<file path="src/rtl/tr_ctrl_pkg.sv">
// Shared definitions for the transfer register sequencer: opcodes, FSM states,
// strobe bit positions and opcode decode helpers.
package tr_ctrl_pkg;

  localparam int NUM_PORTS = 2;
  localparam int OP_W      = 4;

  localparam logic [OP_W-1:0] OP_NOP      = 4'd0;
  localparam logic [OP_W-1:0] OP_LD_L     = 4'd1;
  localparam logic [OP_W-1:0] OP_LD_H     = 4'd2;
  localparam logic [OP_W-1:0] OP_LD_W     = 4'd3;
  localparam logic [OP_W-1:0] OP_ST_L     = 4'd4;
  localparam logic [OP_W-1:0] OP_ST_H     = 4'd5;
  localparam logic [OP_W-1:0] OP_ST_W     = 4'd6;
  localparam logic [OP_W-1:0] OP_LD_X     = 4'd7;
  localparam logic [OP_W-1:0] OP_DRV_ADDR = 4'd8;
  localparam logic [OP_W-1:0] OP_DRV_XFER = 4'd9;

  typedef enum logic [1:0] {
    IDLE  = 2'd0,
    BEAT1 = 2'd1,
    BEAT2 = 2'd2,
    TURN  = 2'd3
  } tr_state_e;

  localparam int STB_W      = 7;
  localparam int STB_L_TL   = 0;
  localparam int STB_L_TH   = 1;
  localparam int STB_L_TX   = 2;
  localparam int STB_A_TL   = 3;
  localparam int STB_A_TH   = 4;
  localparam int STB_A_ADDR = 5;
  localparam int STB_A_XFER = 6;

  // Active-high one-hot of the strobe driven in the first beat; zero for NOP/reserved.
  function automatic logic [STB_W-1:0] first_beat_stb(input logic [OP_W-1:0] op);
    logic [STB_W-1:0] s;
    s = '0;
    case (op)
      OP_LD_L, OP_LD_W: s[STB_L_TL]   = 1'b1;
      OP_LD_H:          s[STB_L_TH]   = 1'b1;
      OP_ST_L, OP_ST_W: s[STB_A_TL]   = 1'b1;
      OP_ST_H:          s[STB_A_TH]   = 1'b1;
      OP_LD_X:          s[STB_L_TX]   = 1'b1;
      OP_DRV_ADDR:      s[STB_A_ADDR] = 1'b1;
      OP_DRV_XFER:      s[STB_A_XFER] = 1'b1;
      default:          s = '0;
    endcase
    return s;
  endfunction

  function automatic logic [STB_W-1:0] second_beat_stb(input logic [OP_W-1:0] op);
    logic [STB_W-1:0] s;
    s = '0;
    case (op)
      OP_LD_W: s[STB_L_TH] = 1'b1;
      OP_ST_W: s[STB_A_TH] = 1'b1;
      default: s = '0;
    endcase
    return s;
  endfunction

  function automatic logic is_word(input logic [OP_W-1:0] op);
    return (op == OP_LD_W) || (op == OP_ST_W);
  endfunction

  function automatic logic is_store(input logic [OP_W-1:0] op);
    return (op == OP_ST_L) || (op == OP_ST_H) || (op == OP_ST_W);
  endfunction

endpackage

</file>
<file path="src/rtl/tr_ctrl_arb.sv">
// Two-port request arbiter. Fixed priority to port 0 by default; define
// TR_CTRL_RR_EN for round-robin with a 1-bit last-grant pointer.
module tr_ctrl_arb
  import tr_ctrl_pkg::*;
(
`ifdef TR_CTRL_RR_EN
  input  logic                 clk,
  input  logic                 rst_n,
`endif
  input  logic [NUM_PORTS-1:0] i_valid,
  input  logic                 i_enable,
  output logic [NUM_PORTS-1:0] o_grant
);

`ifdef TR_CTRL_RR_EN
  // r_ptr names the port that wins the next tie
  logic r_ptr;

  always_comb begin
    o_grant = '0;
    if (i_enable) begin
      if (&i_valid) o_grant = r_ptr ? 2'b10 : 2'b01;
      else          o_grant = i_valid;
    end
  end

  always_ff @(posedge clk or negedge rst_n) begin
    if (!rst_n)        r_ptr <= 1'b0;
    else if (|o_grant) r_ptr <= o_grant[0];
  end
`else
  always_comb begin
    o_grant = '0;
    if (i_enable) begin
      if (i_valid[0])      o_grant = 2'b01;
      else if (i_valid[1]) o_grant = 2'b10;
    end
  end
`endif

endmodule

</file>
<file path="src/rtl/transfer_register_ctrl.sv">
// Sequencer for the 16-bit transfer register: arbitrates two requesters and
// issues registered active-low strobes. Optional macro: TR_CTRL_RR_EN.
module transfer_register_ctrl
  import tr_ctrl_pkg::*;
#(
  parameter int TURN_CYCLES = 1
) (
  input  logic            clk,
  input  logic            rst_n,
  input  logic            req0_valid,
  input  logic [OP_W-1:0] req0_op,
  input  logic            req1_valid,
  input  logic [OP_W-1:0] req1_op,
  output logic            req0_ready,
  output logic            req1_ready,
  output logic            req0_done,
  output logic            req1_done,
  output logic            busy,
  output logic            l_tl_n,
  output logic            l_th_n,
  output logic            l_tx_n,
  output logic            a_tl_n,
  output logic            a_th_n,
  output logic            a_tx_addr_n,
  output logic            a_tx_xfer_n
);

  localparam logic       TURN_EN   = (TURN_CYCLES > 0);
  localparam logic [1:0] TURN_LOAD = (TURN_CYCLES > 0) ? 2'(TURN_CYCLES - 1) : 2'd0;

  tr_state_e             r_state, w_state_nxt;
  logic [OP_W-1:0]       r_op, w_op_nxt, w_op_sel;
  logic                  r_port, w_port_nxt;
  logic [STB_W-1:0]      r_stb_n, w_stb_n_nxt;
  logic [NUM_PORTS-1:0]  r_done, w_done_nxt;
  logic [1:0]            r_turn_cnt, w_turn_nxt;
  logic                  r_run;
  logic                  w_enable;
  logic                  w_complete;
  logic [NUM_PORTS-1:0]  w_grant;

  // r_run keeps ready low until the first clock edge after reset release
  assign w_enable = (r_state == IDLE) && r_run;
  assign w_op_sel = w_grant[1] ? req1_op : req0_op;

  tr_ctrl_arb u_arb (
`ifdef TR_CTRL_RR_EN
    .clk      (clk),
    .rst_n    (rst_n),
`endif
    .i_valid  ({req1_valid, req0_valid}),
    .i_enable (w_enable),
    .o_grant  (w_grant)
  );

  always_comb begin
    w_state_nxt = r_state;
    w_op_nxt    = r_op;
    w_port_nxt  = r_port;
    w_stb_n_nxt = '1;
    w_done_nxt  = '0;
    w_turn_nxt  = r_turn_cnt;
    w_complete  = 1'b0;
    case (r_state)
      IDLE: begin
        if (|w_grant) begin
          w_port_nxt  = w_grant[1];
          w_op_nxt    = w_op_sel;
          w_stb_n_nxt = ~first_beat_stb(w_op_sel);
          w_state_nxt = BEAT1;
        end
      end
      BEAT1: begin
        if (is_word(r_op)) begin
          w_stb_n_nxt = ~second_beat_stb(r_op);
          w_state_nxt = BEAT2;
        end else begin
          w_complete = 1'b1;
        end
      end
      BEAT2: w_complete = 1'b1;
      TURN: begin
        if (r_turn_cnt == 2'd0) w_state_nxt = IDLE;
        else                    w_turn_nxt  = r_turn_cnt - 2'd1;
      end
      default: w_state_nxt = IDLE;
    endcase
    // Stores leave MainBus driven, so they pay the turnaround before the next grant
    if (w_complete) begin
      w_done_nxt[r_port] = 1'b1;
      if (TURN_EN && is_store(r_op)) begin
        w_state_nxt = TURN;
        w_turn_nxt  = TURN_LOAD;
      end else begin
        w_state_nxt = IDLE;
      end
    end
  end

  always_ff @(posedge clk or negedge rst_n) begin
    if (!rst_n) begin
      r_state    <= IDLE;
      r_op       <= OP_NOP;
      r_port     <= 1'b0;
      r_stb_n    <= '1;
      r_done     <= '0;
      r_turn_cnt <= '0;
      r_run      <= 1'b0;
    end else begin
      r_state    <= w_state_nxt;
      r_op       <= w_op_nxt;
      r_port     <= w_port_nxt;
      r_stb_n    <= w_stb_n_nxt;
      r_done     <= w_done_nxt;
      r_turn_cnt <= w_turn_nxt;
      r_run      <= 1'b1;
    end
  end

  assign req0_ready  = w_grant[0];
  assign req1_ready  = w_grant[1];
  assign req0_done   = r_done[0];
  assign req1_done   = r_done[1];
  assign busy        = (r_state != IDLE);
  assign l_tl_n      = r_stb_n[STB_L_TL];
  assign l_th_n      = r_stb_n[STB_L_TH];
  assign l_tx_n      = r_stb_n[STB_L_TX];
  assign a_tl_n      = r_stb_n[STB_A_TL];
  assign a_th_n      = r_stb_n[STB_A_TH];
  assign a_tx_addr_n = r_stb_n[STB_A_ADDR];
  assign a_tx_xfer_n = r_stb_n[STB_A_XFER];

endmodule

</file>
<file path="config.mk">
export PLATFORM = ihp-sg13g2
export DESIGN_NAME = transfer_register_ctrl
export DESIGN_NICKNAME = d
export VERILOG_FILES = /design/src/rtl/tr_ctrl_pkg.sv /design/src/rtl/tr_ctrl_arb.sv /design/src/rtl/transfer_register_ctrl.sv
export SDC_FILE = /design/constraint.sdc
export NUM_CORES = 1
export LEC_CHECK = 0
export ABC_AREA = 1
export BUFFER_PORTS_ARGS = -buffer_cell sg13g2_buf_2
export CAP_MARGIN = 20
export CORE_AREA = 18 18 81 84
export CTS_CLUSTER_SIZE = 8
export DETAILED_ROUTE_END_ITERATION = 16
export DIE_AREA = 0 0 99 102
export PLACE_DENSITY = 0.7
export SLEW_MARGIN = 5
export SYNTH_ARGS = -nofsm -noshare
export SYNTH_HDL_FRONTEND = slang
export SYNTH_SLANG_ARGS = --single-unit
</file>
<file path="constraint.sdc">
create_clock -name clk -period 1.2 [get_ports clk]
set_input_delay 0.12 -clock clk [delete_from_list [all_inputs] [get_ports clk]]
set_output_delay 0.12 -clock clk [all_outputs]
set_load 0.02 [all_outputs]
</file>
==> summary.md, run 1 <==
| Metric | Value |
|---|---|
| R2R setup slack | `0.14 ns` |
| Crit. End Element | `flop` |
| Worst Max-Slew Pin Slew | `0.3679 ns` |
| RR Endpoint | `r_stb_n[4]` |
| Area of the mapped netlist | `0.001755 mm2` |
| Power Dens Cells | `881.9 mW/mm2` |
| Pre-antenna DRT Iters | `4` |
| Clock share of power | `0.117` |
| FF+latch count, synth | `19` |
| Rows | `17` |
| Final wirelength | `2.815 mm` |
| Syn_nets | `132` |
| Max FO, Critical Path | `8` |
| Worst Skew | `0.002907 ns` |
| Most frequent cell after synthesis | `inv_1` |
| Area growth syn-to-layout | `17.06%` |
| Final worst-path cycle share | `0.8872` |
| Core area | `0.004010 mm2` |
| Post-synth top flop | `dfrbpq_1` |
| Pins over their slew limit | `0` |
| CTS root buffer | `buf_2` |
| Yosys Warn Count | `1` |
| Max Clock Freq | `939.3 MHz` |
| Int Pwr | `1331 uW` |
| Initial antenna violation count | `0` |
| Final Net Count | `167` |
| Share of the synthesized area in the top cell type | `0.5305` |
| GRT overflow | `0` |
| Area after DPL | `0.001972 mm2` |
| Die W | `99 um` |
| Final antenna-violating net count | `0` |
| DR WL/cell | `18.28 um` |
| Hold Vio Cnt, Final | `0` |
| Slowest stage delay, CP | `0.22 ns` |
| Hold Crit Start | `req0_op[2]` |
| Largest area contributor in the netlist | `dfrbpq_1` |
| RSZ-0062 raised after global routing | `false` |
| Synth area leaders | `dfrbpq_1 (53%), nand2_1 (9.1%), inv_1 (7.1%), nor2_1 (4.6%), nand2_2 (4.3%)` |
| Max-fanout violation count | `0` |
| Die area | `0.01010 mm2` |
| Avg Cell Area, Syn | `14.62 um2` |
| Launching point of the worst reg2reg path | `r_state[0]` |
| Peak supply drop | `0.006869 V` |
| Worst setup SP type | `flop` |
| Hold path depth | `4` |
| Gr usage total | `0.04370` |
| Status | `finished clean` |
| CP required | `1.26 ns` |
| First-pass GRT wire length | `4.730 mm` |
| Initial core utilization | `0.4376` |
| Post-layout util | `0.5122` |
| Synth cell types | `20` |
| Clock latency on the worst-skew pair | `0.18 ns` |
| Post-synthesis sequential area ratio | `0.5305` |
| Vias in the first global route | `795` |
| Cell count of the worst reg-to-reg path | `8` |
| Sum Neg Setup Slack | `0 ns` |
| Via density | `5.260` |
| Hold Path Sink | `r_stb_n[0]` |
| Headroom to the max-slew limit | `0.8533` |
| Tap Cells | `0` |
| Count of max-cap constraint violations | `0` |
| Hpwl dp | `2.283 mm` |
| HP Class | `in2reg` |
| Crit-path slowest cell | `dfrbpq_2` |
| P_leak | `0.1283 uW` |
| Max H-tree Level | `2` |
| Clock sinks | `19` |
| Seq pwr share | `0.628` |
| Mapped Cells | `120` |
| Ratio of cells with drive above 1 in the final layout | `0.2987` |
| Synth top cells by count | `inv_1 (23), nand2_1 (22), dfrbpq_1 (19), nor2_1 (11)` |
| Worst Path Arrival | `1.12 ns` |
| Max Buffers Root-to-Sink | `2` |
| Clock transition at path regs | `0.06 ns` |
| Port buffer count | `23` |
| Diode count | `0` |
| P_sw | `480.4 uW` |
| Fillers | `252` |
| Combinational fraction of design power | `0.255` |
| Clock buffer count from CTS | `5` |
| DRC Markers | `0` |
| Initial DRC Count | `62` |
| Sw Ratio | `0.2652` |
| Vias | `810` |
| Post-route minimum period | `1.065 ns` |
| Crit path cell chain | `nor2_2, nand4_1, buf_4, nand2_2, nand2_2, nor2_2, nand2_1, a21oi_1` |
| Num ports | `24` |
| Final setup vio count | `0` |
| Critical path type | `reg2reg` |
| Hold_buf cts | `0` |
| Die Y | `102 um` |
| CTS tree | `done` |
| RePlAce Congestion | `0.4929` |
| Largest net degree at the start of global routing | `9` |
| Post-layout instance area | `0.002054 mm2` |
==> registers in the layout, indices dropped and copies added, names as in the netlist <==
register,flops
r_stb_n,7
r_turn_cnt,2
r_port,1
r_op,4
r_done,2
r_state,2
r_run,1
==> repair_timing <==
item | in CTS | in global routing
setup buffers | 0 | 3
endpoints found under the setup margin | 0 | 8
resized for setup | 0 | 3
==> cell usage in the layout (no fill, tap or decap), drive strengths merged, types with 2 or more instances in the layout <==
master / count
dfrbpq: 19
nand2: 29
nor3: 5
inv: 27
nand2b: 2
o21ai: 7
buf: 34
a21oi: 3
nand4: 5
nand3: 5
nor2: 14
==> kinds of logic after synthesis <==
logic type,Yosys count,share of synthesized area
AOI/OAI and AO/OA,11,0.05895
buffers and inverters,27,0.09617
DFF,19,0.5305
other,1,0.004137
and+or+nand+nor,62,0.3102
==> cell type report <==
type / instances / area, um2 / area share
multi-input combinational: 73 / 647.7 / 0.3154
timing repair buffer: 29 / 259.5 / 0.1263
clock inverter: 1 / 5.443 / 0.002650
inverter: 26 / 154.2 / 0.07509
sequential: 19 / 934.4 / 0.4549
clock buffer: 5 / 45.36 / 0.02208
tie: 1 / 7.258 / 0.003534
==> worst max-delay path: cells and delay by family, from the launching register on <==
kind / cells / cell delay [ns]
flops: 1 / 0.22
simple gates: 6 / 0.51
buf+inv: 1 / 0.14
compound gates: 1 / 0.08
==> power groups by stage <==
stage / registers, uW / logic, uW / clock network [uW]
after floorplan: 1150 / 312 / 0
after global placement: 1140 / 461 / 0
after detailed placement: 1140 / 460 / 0
after CTS: 1130 / 461 / 221
after global routing: 1150 / 530 / 248
final: 1140 / 461 / 212
==> metal layers <==
layer	GRT usage	up-vias	wire length, um
Metal1	-	450	-
Metal5	0	-	0
Metal2	0.1100	343	1531
Metal3	0.06875	17	1237
Metal4	0	0	46
==> through the flow <==
stage / cells / hold slack [ns] / power, uW / setup slack (ns)
2_1_floorplan: 120 / 0.2170 / 1458 / 0.2842
3_3_place_gp: 145 / 0.2360 / 1601 / 0.1147
3_5_place_dp: 145 / 0.2402 / 1604 / 0.06515
4_1_cts: 151 / 0.1461 / 1814 / 0.05349
5_1_grt: 154 / 0.1628 / 1926 / 0.005252
6_report: 154 / 0.1656 / 1811 / 0.1354
==> how the worst max path moves through the flow <==
| stage | startpoint | to | slack, ns | depth (start not counted) |
|---|---|---|---|---|
| 6_report | r_state[0] | r_stb_n[4] | 0.14 | 8 |
| 5_1_grt | r_state[1] | r_stb_n[4] | 0.005 | 8 |
| 4_1_cts | r_state[1] | r_stb_n[4] | 0.05 | 8 |
| 3_5_place_dp | r_state[1] | r_stb_n[4] | 0.07 | 8 |
| 3_3_place_gp | r_state[0] | r_stb_n[4] | 0.11 | 8 |
| 2_1_floorplan | r_state[1] | r_stb_n[2] | 0.28 | 8 |
(Power assumes the default switching activity.)
==> inputs of run 2 (changes only) <==
--- a/config.mk
+++ b/config.mk
@@ -7,11 +7,10 @@
 export LEC_CHECK = 0
 export ABC_AREA = 1
 export BUFFER_PORTS_ARGS = -buffer_cell sg13g2_buf_2
-export CAP_MARGIN = 20
-export CORE_AREA = 18 18 81 84
+export CORE_AREA = 25 25 88 91
 export CTS_CLUSTER_SIZE = 8
 export DETAILED_ROUTE_END_ITERATION = 16
-export DIE_AREA = 0 0 99 102
+export DIE_AREA = 0 0 113 116
 export PLACE_DENSITY = 0.7
 export SLEW_MARGIN = 5
 export SYNTH_ARGS = -nofsm -noshare
==> summary.md, run 2 (synthesized netlist as in run 1, its figures left out) <==
| Metric | Value |
|---|---|
| Status | `finished clean` |
| Combinational fraction of design power | `0.259 (+0.004)` |
| Setup crit end | `r_stb_n[4]` |
| Hold_buf cts | `0 (unchanged)` |
| Ratio of cells with drive above 1 in the final layout | `0.3092 (+0.01051)` |
| Hpwl dp | `2.578 mm (+13%)` |
| Max Buffers Root-to-Sink | `2 (unchanged)` |
| Largest net degree at the start of global routing | `9 (unchanged)` |
| Max FFs per register | `7 (unchanged)` |
| Int Pwr | `1329 uW (-0.15%)` |
| Seq pwr share | `0.624 (-0.004)` |
| Max Clock Freq | `924.5 MHz (-1.6%)` |
| Pins over their slew limit | `0 (unchanged)` |
| Tap Cells | `0 (unchanged)` |
| DR WL/cell | `20.11 um (+10%)` |
| Launching point of the worst reg2reg path | `r_state[0]` |
| Num ports | `24 (unchanged)` |
| Final WS setup | `0.1184 ns (-0.01704 ns)` |
| Critical path type | `reg2reg` |
| Pre-antenna DRT Iters | `4 (unchanged)` |
| Sum Neg Setup Slack | `0 ns (unchanged)` |
| Max-fanout violation count | `0 (unchanged)` |
| P_leak | `0.1270 uW (-1.0%)` |
| Area of the multi-input gates | `655.0 um2 (+1.1%)` |
| Power Dens Cells | `891.9 mW/mm2 (+1.1%)` |
| Gr usage total | `0.03515 (-0.008554)` |
| Final setup vio count | `0 (unchanged)` |
| Diode count | `0 (unchanged)` |
| Post-route minimum period | `1.082 ns (+0.01704 ns)` |
| CTS root buffer | `buf_2` |
| R2R setup slack | `0.12 ns (-0.02 ns)` |
| RSZ-0062 raised after global routing | `false` |
| Sw Ratio | `0.2719 (+0.006744)` |
| Area growth syn-to-layout | `16.65%` |
| Final worst-path cycle share | `0.9014 (+0.01420)` |
| Worst setup path startpoint | `r_state[0]` |
| Initial DRC Count | `60 (-3.2%)` |
| RR Endpoint | `r_stb_n[4]` |
| First-pass GRT wire length | `4.881 mm (+3.2%)` |
| Cell count of the worst reg-to-reg path | `8 (unchanged)` |
| Max FO, Critical Path | `5 (-3)` |
| Register with the most flip-flops | `r_stb_n` |
| Die area | `0.01311 mm2 (+30%)` |
| Core area | `0.004010 mm2 (unchanged)` |
| Most frequent cells in the layout | `buf_2 (28), inv_1 (24), nand2_1 (22), dfrbpq_1 (17), nor2_1 (11)` |
| GRT overflow | `0 (unchanged)` |
| Clock buffer count from CTS | `5 (unchanged)` |
| Peak supply drop | `0.004536 V (-34%)` |
| P_sw | `496.4 uW (+3.3%)` |
| Final antenna-violating net count | `0 (unchanged)` |
| Die Y | `116 um (+14%)` |
| Worst setup SP type | `flop` |
| Port buffer count | `23 (unchanged)` |
| DRC Markers | `0 (unchanged)` |
| Largest registers | `r_stb_n (7), r_op (4)` |
| Via density | `5.204 (-1.1%)` |
| Fillers | `257 (+2.0%)` |
| Final std cells w/o fill | `152 (-1.3%)` |
| Worst Skew | `0.005435 ns (+0.002528 ns)` |
| Count of max-cap constraint violations | `0 (unchanged)` |
| WL Metal3 | `1.360 mm (+9.9%)` |
| Place WS | `0.08170 ns (+0.01655 ns)` |
| Routed wire length on Metal4 | `15 um (-67%)` |
| Max H-tree Level | `2 (unchanged)` |
| Clock transition at path regs | `0.06 ns (about the same)` |
| Worst Max-Slew Pin Slew | `0.3323 ns (-0.03562 ns)` |
| Placed instance count | `146 (+0.69%)` |
| CP required | `1.27 ns (about the same)` |
| Die W | `113 um (+14%)` |
| Clock latency on the worst-skew pair | `0.19 ns (about the same)` |
| Final wirelength | `3.056 mm (+8.6%)` |
| Crit. End Element | `flop` |
| RePlAce Congestion | `0.4874 (-1.1%)` |
| Vias in the first global route | `818 (+2.9%)` |
| Hold Vio Cnt, Final | `0 (unchanged)` |
| Vias | `791 (-2.3%)` |
| Rows | `17 (unchanged)` |
| Metal2 WL | `1.680 mm (+9.7%)` |
| Headroom to the max-slew limit | `0.8675 (+0.01421)` |
| Clock share of power | `0.117 (about the same)` |
| Hold slack | `0.1790 ns (+0.01339 ns)` |
| HP Class | `in2async` |
| Reg area | `934.4 um2 (unchanged)` |
| Initial antenna violation count | `0 (unchanged)` |
| Commonest non-fill, non-tap cell in the layout | `buf_2` |
| Final Net Count | `165 (-1.2%)` |
| Worst Path Arrival | `1.15 ns (+0.03 ns)` |
| Initial core utilization | `0.4376 (unchanged)` |
| CTS tree | `done` |
| Clock sinks | `19 (unchanged)` |
run 2: cell types whose count changed in the layout (fill, tap and decap cells not counted), sizes merged:
cell and change:
buf -2
run 2: critical path, cell delays in order (launching register included):
cell and delay [ns]:
dfrbpq_2 0.22, nor2_2 0.10, nand4_1 0.15, buf_1 0.12
nand2_2 0.04, nand2_2 0.10, nor2_2 0.09, nand2_1 0.06
a21oi_1 0.08
run 2: final cells by class:
class,count,area share
Clock buffer,5,0.02216
Multi-Input combinational cell,73,0.3200
Clock inverter,1,0.002660
Timing Repair Buffer,27,0.1197
Inverter,26,0.07535
Tie cell,1,0.003546
Sequential cell,19,0.4566
run 2: routing by layer:
metal,part of all wire,vias up,track usage
Metal1,-,449,-
Metal2,0.55,336,0.08755
Metal5,0,-,0
Metal4,0.0049,0,0
Metal3,0.45,6,0.05599
run 2: worst min-delay path by stage:
stage          slack, ns          to  depth (start not counted)       start
4_1_cts             0.17  r_stb_n[0]                          4  req0_op[2]
6_report            0.18  r_stb_n[0]                          1       rst_n
3_5_place_dp        0.24   r_done[0]                          1      r_port
3_3_place_gp        0.24   r_done[0]                          1      r_port
2_1_floorplan       0.22   r_done[0]                          0       rst_n
5_1_grt             0.17  r_state[0]                          1       rst_n
run 2: power by group through the flow:
stage	Combinational, uW	Clock (uW)	Sequential [uW]
global placement	467	0	1140
floorplan	312	0	1150
CTS	477	222	1130
finish	472	214	1140
global route	539	249	1150
detailed placement	472	0	1150
run 2: timing repair:
action | CTS | global route
setup endpoints to repair | 0 | 7
hold endpoints to repair | 0 | 0
gates resized for setup | 0 | 5
setup buffers | 0 | 0
run 2: per-stage QoR:
step | total power [uW] | cell area [um2] | util
finish | 1826 | 2047 | 0.5104
CTS | 1833 | 2029 | 0.5059
global placement | 1608 | 1978 | 0.4932
global route | 1938 | 2047 | 0.5104
floorplan | 1458 | 1755 | -
detailed placement | 1622 | 1978 | 0.4932
==> inputs of run 3 (changes only) <==
--- a/config.mk
+++ b/config.mk
@@ -6,12 +6,12 @@
 export NUM_CORES = 1
 export LEC_CHECK = 0
 export ABC_AREA = 1
-export BUFFER_PORTS_ARGS = -buffer_cell sg13g2_buf_2
 export CORE_AREA = 25 25 88 91
 export CTS_CLUSTER_SIZE = 8
 export DETAILED_ROUTE_END_ITERATION = 16
 export DIE_AREA = 0 0 113 116
-export PLACE_DENSITY = 0.7
+export DONT_BUFFER_PORTS = 1
+export PLACE_DENSITY = 0.63
 export SLEW_MARGIN = 5
 export SYNTH_ARGS = -nofsm -noshare
 export SYNTH_HDL_FRONTEND = slang
==> summary.md, run 3 (synthesized netlist as in run 1, its figures left out) <==
| Metric | Value |
|---|---|
| Largest registers | `r_stb_n (7), r_op (4)` |
| Num ports | `24 (unchanged)` |
| Diode count | `0 (unchanged)` |
| GRT overflow | `0 (unchanged)` |
| Status | `finished clean` |
| Crit path cell chain | `nor2_2, nand4_1, buf_4, inv_4, nand2_1, nand2_2, nand3_1, nor2_1` |
| Rows | `17 (unchanged)` |
| Critical path type | `reg2reg` |
| Die area | `0.01311 mm2 (unchanged)` |
| Tap Cells | `0 (unchanged)` |
| Post-route minimum period | `1.121 ns (+0.03890 ns)` |
| Max FO, Critical Path | `8 (+3)` |
| Slowest stage delay, CP | `0.24 ns (+0.02 ns)` |
| Core area | `0.004010 mm2 (unchanged)` |
| Clock sinks | `19 (unchanged)` |
| Worst Max-Slew Pin Slew | `0.3636 ns (+0.03137 ns)` |
| Final Net Count | `143 (-13%)` |
| CP required | `1.26 ns (about the same)` |
| Initial core utilization | `0.4376 (unchanged)` |
| DRC Markers | `0 (unchanged)` |
| First-pass GRT wire length | `4.449 mm (-8.9%)` |
| Max-fanout violation count | `0 (unchanged)` |
| Final setup vio count | `0 (unchanged)` |
| Vias | `749 (-5.3%)` |
| Max H-tree Level | `2 (unchanged)` |
| CTS root buffer | `buf_2` |
| P_leak | `0.1375 uW (+8.3%)` |
| Die W | `113 um (unchanged)` |
| Area after DPL | `0.001749 mm2 (-12%)` |
| Crit. End Element | `flop` |
| Pre-antenna DRT Iters | `4 (unchanged)` |
| Most frequent cells in the layout | `inv_1 (24), nand2_1 (22), dfrbpq_1 (19), nor2_1 (11)` |
| Post-layout util | `0.4661 (-0.04434)` |
| Commonest non-fill, non-tap cell in the layout | `inv_1` |
| Peak supply drop | `0.007183 V (+58%)` |
| RePlAce Congestion | `0.4988 (+2.3%)` |
| Ratio of cells with drive above 1 in the final layout | `0.1692 (-0.1400)` |
| Gr usage total | `0.03319 (-0.001957)` |
| Count of max-cap constraint violations | `0 (unchanged)` |
| DR WL/cell | `23.50 um (+17%)` |
| Crit-path slowest cell | `dfrbpq_1` |
| Hold slack | `0.02111 ns (-0.1579 ns)` |
| Clock transition at path regs | `0.06 ns (about the same)` |
| Largest net degree at the start of global routing | `20 (+11)` |
| Power Dens Cells | `945.3 mW/mm2 (+6.0%)` |
| Clock latency on the worst-skew pair | `0.19 ns (about the same)` |
| Initial DRC Count | `84 (+40%)` |
| Initial antenna violation count | `0 (unchanged)` |
| Pins over their slew limit | `0 (unchanged)` |
| Hold Vio Cnt, Final | `0 (unchanged)` |
| Vias in the first global route | `690 (-16%)` |
| Final worst-path cycle share | `0.9338 (+0.03241)` |
| Max Clock Freq | `892.4 MHz (-3.5%)` |
| Final wirelength | `3.055 mm (about the same)` |
| Via density | `5.762 (+11%)` |
| Hpwl dp | `2.411 mm (-6.5%)` |
| HP Class | `in2async` |
| Register with the most flip-flops | `r_stb_n` |
| Worst Skew | `0.009137 ns (+0.003701 ns)` |
| Worst setup SP type | `flop` |
| Headroom to the max-slew limit | `0.8550 (-0.01251)` |
| Max FFs per register | `7 (unchanged)` |
| Port buffer count | `0 (-100%)` |
| Max Buffers Root-to-Sink | `2 (unchanged)` |
| Die Y | `116 um (unchanged)` |
| Worst Path Arrival | `1.18 ns (+0.03 ns)` |
| CTS tree | `done` |
| Area growth syn-to-layout | `6.515%` |
| Post-layout instance area | `0.001869 mm2 (-8.7%)` |
| Clock buffer count from CTS | `5 (unchanged)` |
| Final antenna-violating net count | `0 (unchanged)` |
==> run 3: worst paths after layout <==
check | from | end | slack [ns] | cells past startpoint
min in group clk | req0_op[3] | r_stb_n[0] | 0.11 | 3
worst min register to register | r_port | r_done[0] | 0.25 | 1
worst min-delay path | rst_n | r_turn_cnt[0] | 0.02 | 0
max in group asynchronous | rst_n | r_stb_n[0] | 0.74 | 1
worst max register to register | r_state[0] | r_stb_n[5] | 0.08 | 8
worst max-delay path | r_state[0] | r_stb_n[5] | 0.08 | 8
==> run 3: what timing repair did <==
action,CTS,global route
hold endpoints to repair,0,2
hold buffers,0,3
setup buffers,0,1
resized for setup,0,2
setup endpoints to repair,0,8
==> run 3: cell type report <==
cell class	instances	area, um2
repair buffers	5	70.76
tie cells	1	7.258
multi-input cells	73	655.0
flip-flops and latches	19	930.8
fillers	259	2141
clock buffers	5	45.36
inverters	26	154.2
clock inverters	1	5.443
==> run 3: layer usage <==
metal   wire length (um)  track usage
Metal2              1647      0.08017
Metal3              1384      0.05487
Metal4                23            0
Metal5                 0            0
==> run 3: critical path, delay by kind of cell (launching register included) <==
family        cells  cell delay, ns
buf+inv           2            0.19
simple gates      6            0.57
flops             1            0.24
==> run 3: through the flow <==
step                  TNS, ns  setup slack [ns]  std cells  total power [uW]
detailed placement          0           0.06409        120              1548
floorplan                   0            0.2842        120              1458
global route        -0.004567         -0.004567        130              1866
global placement            0            0.1039        120              1541
CTS                         0           0.04201        126              1760
finish                      0           0.07946        130              1767
==> run 3: power breakdown <==
part / total, uW / switching, uW / internal (uW)
Sequential: 1150 / 83.3 / 1070
Clock: 219 / 133 / 85.3
Combinational: 396 / 265 / 130
Total: 1770 / 482 / 1280
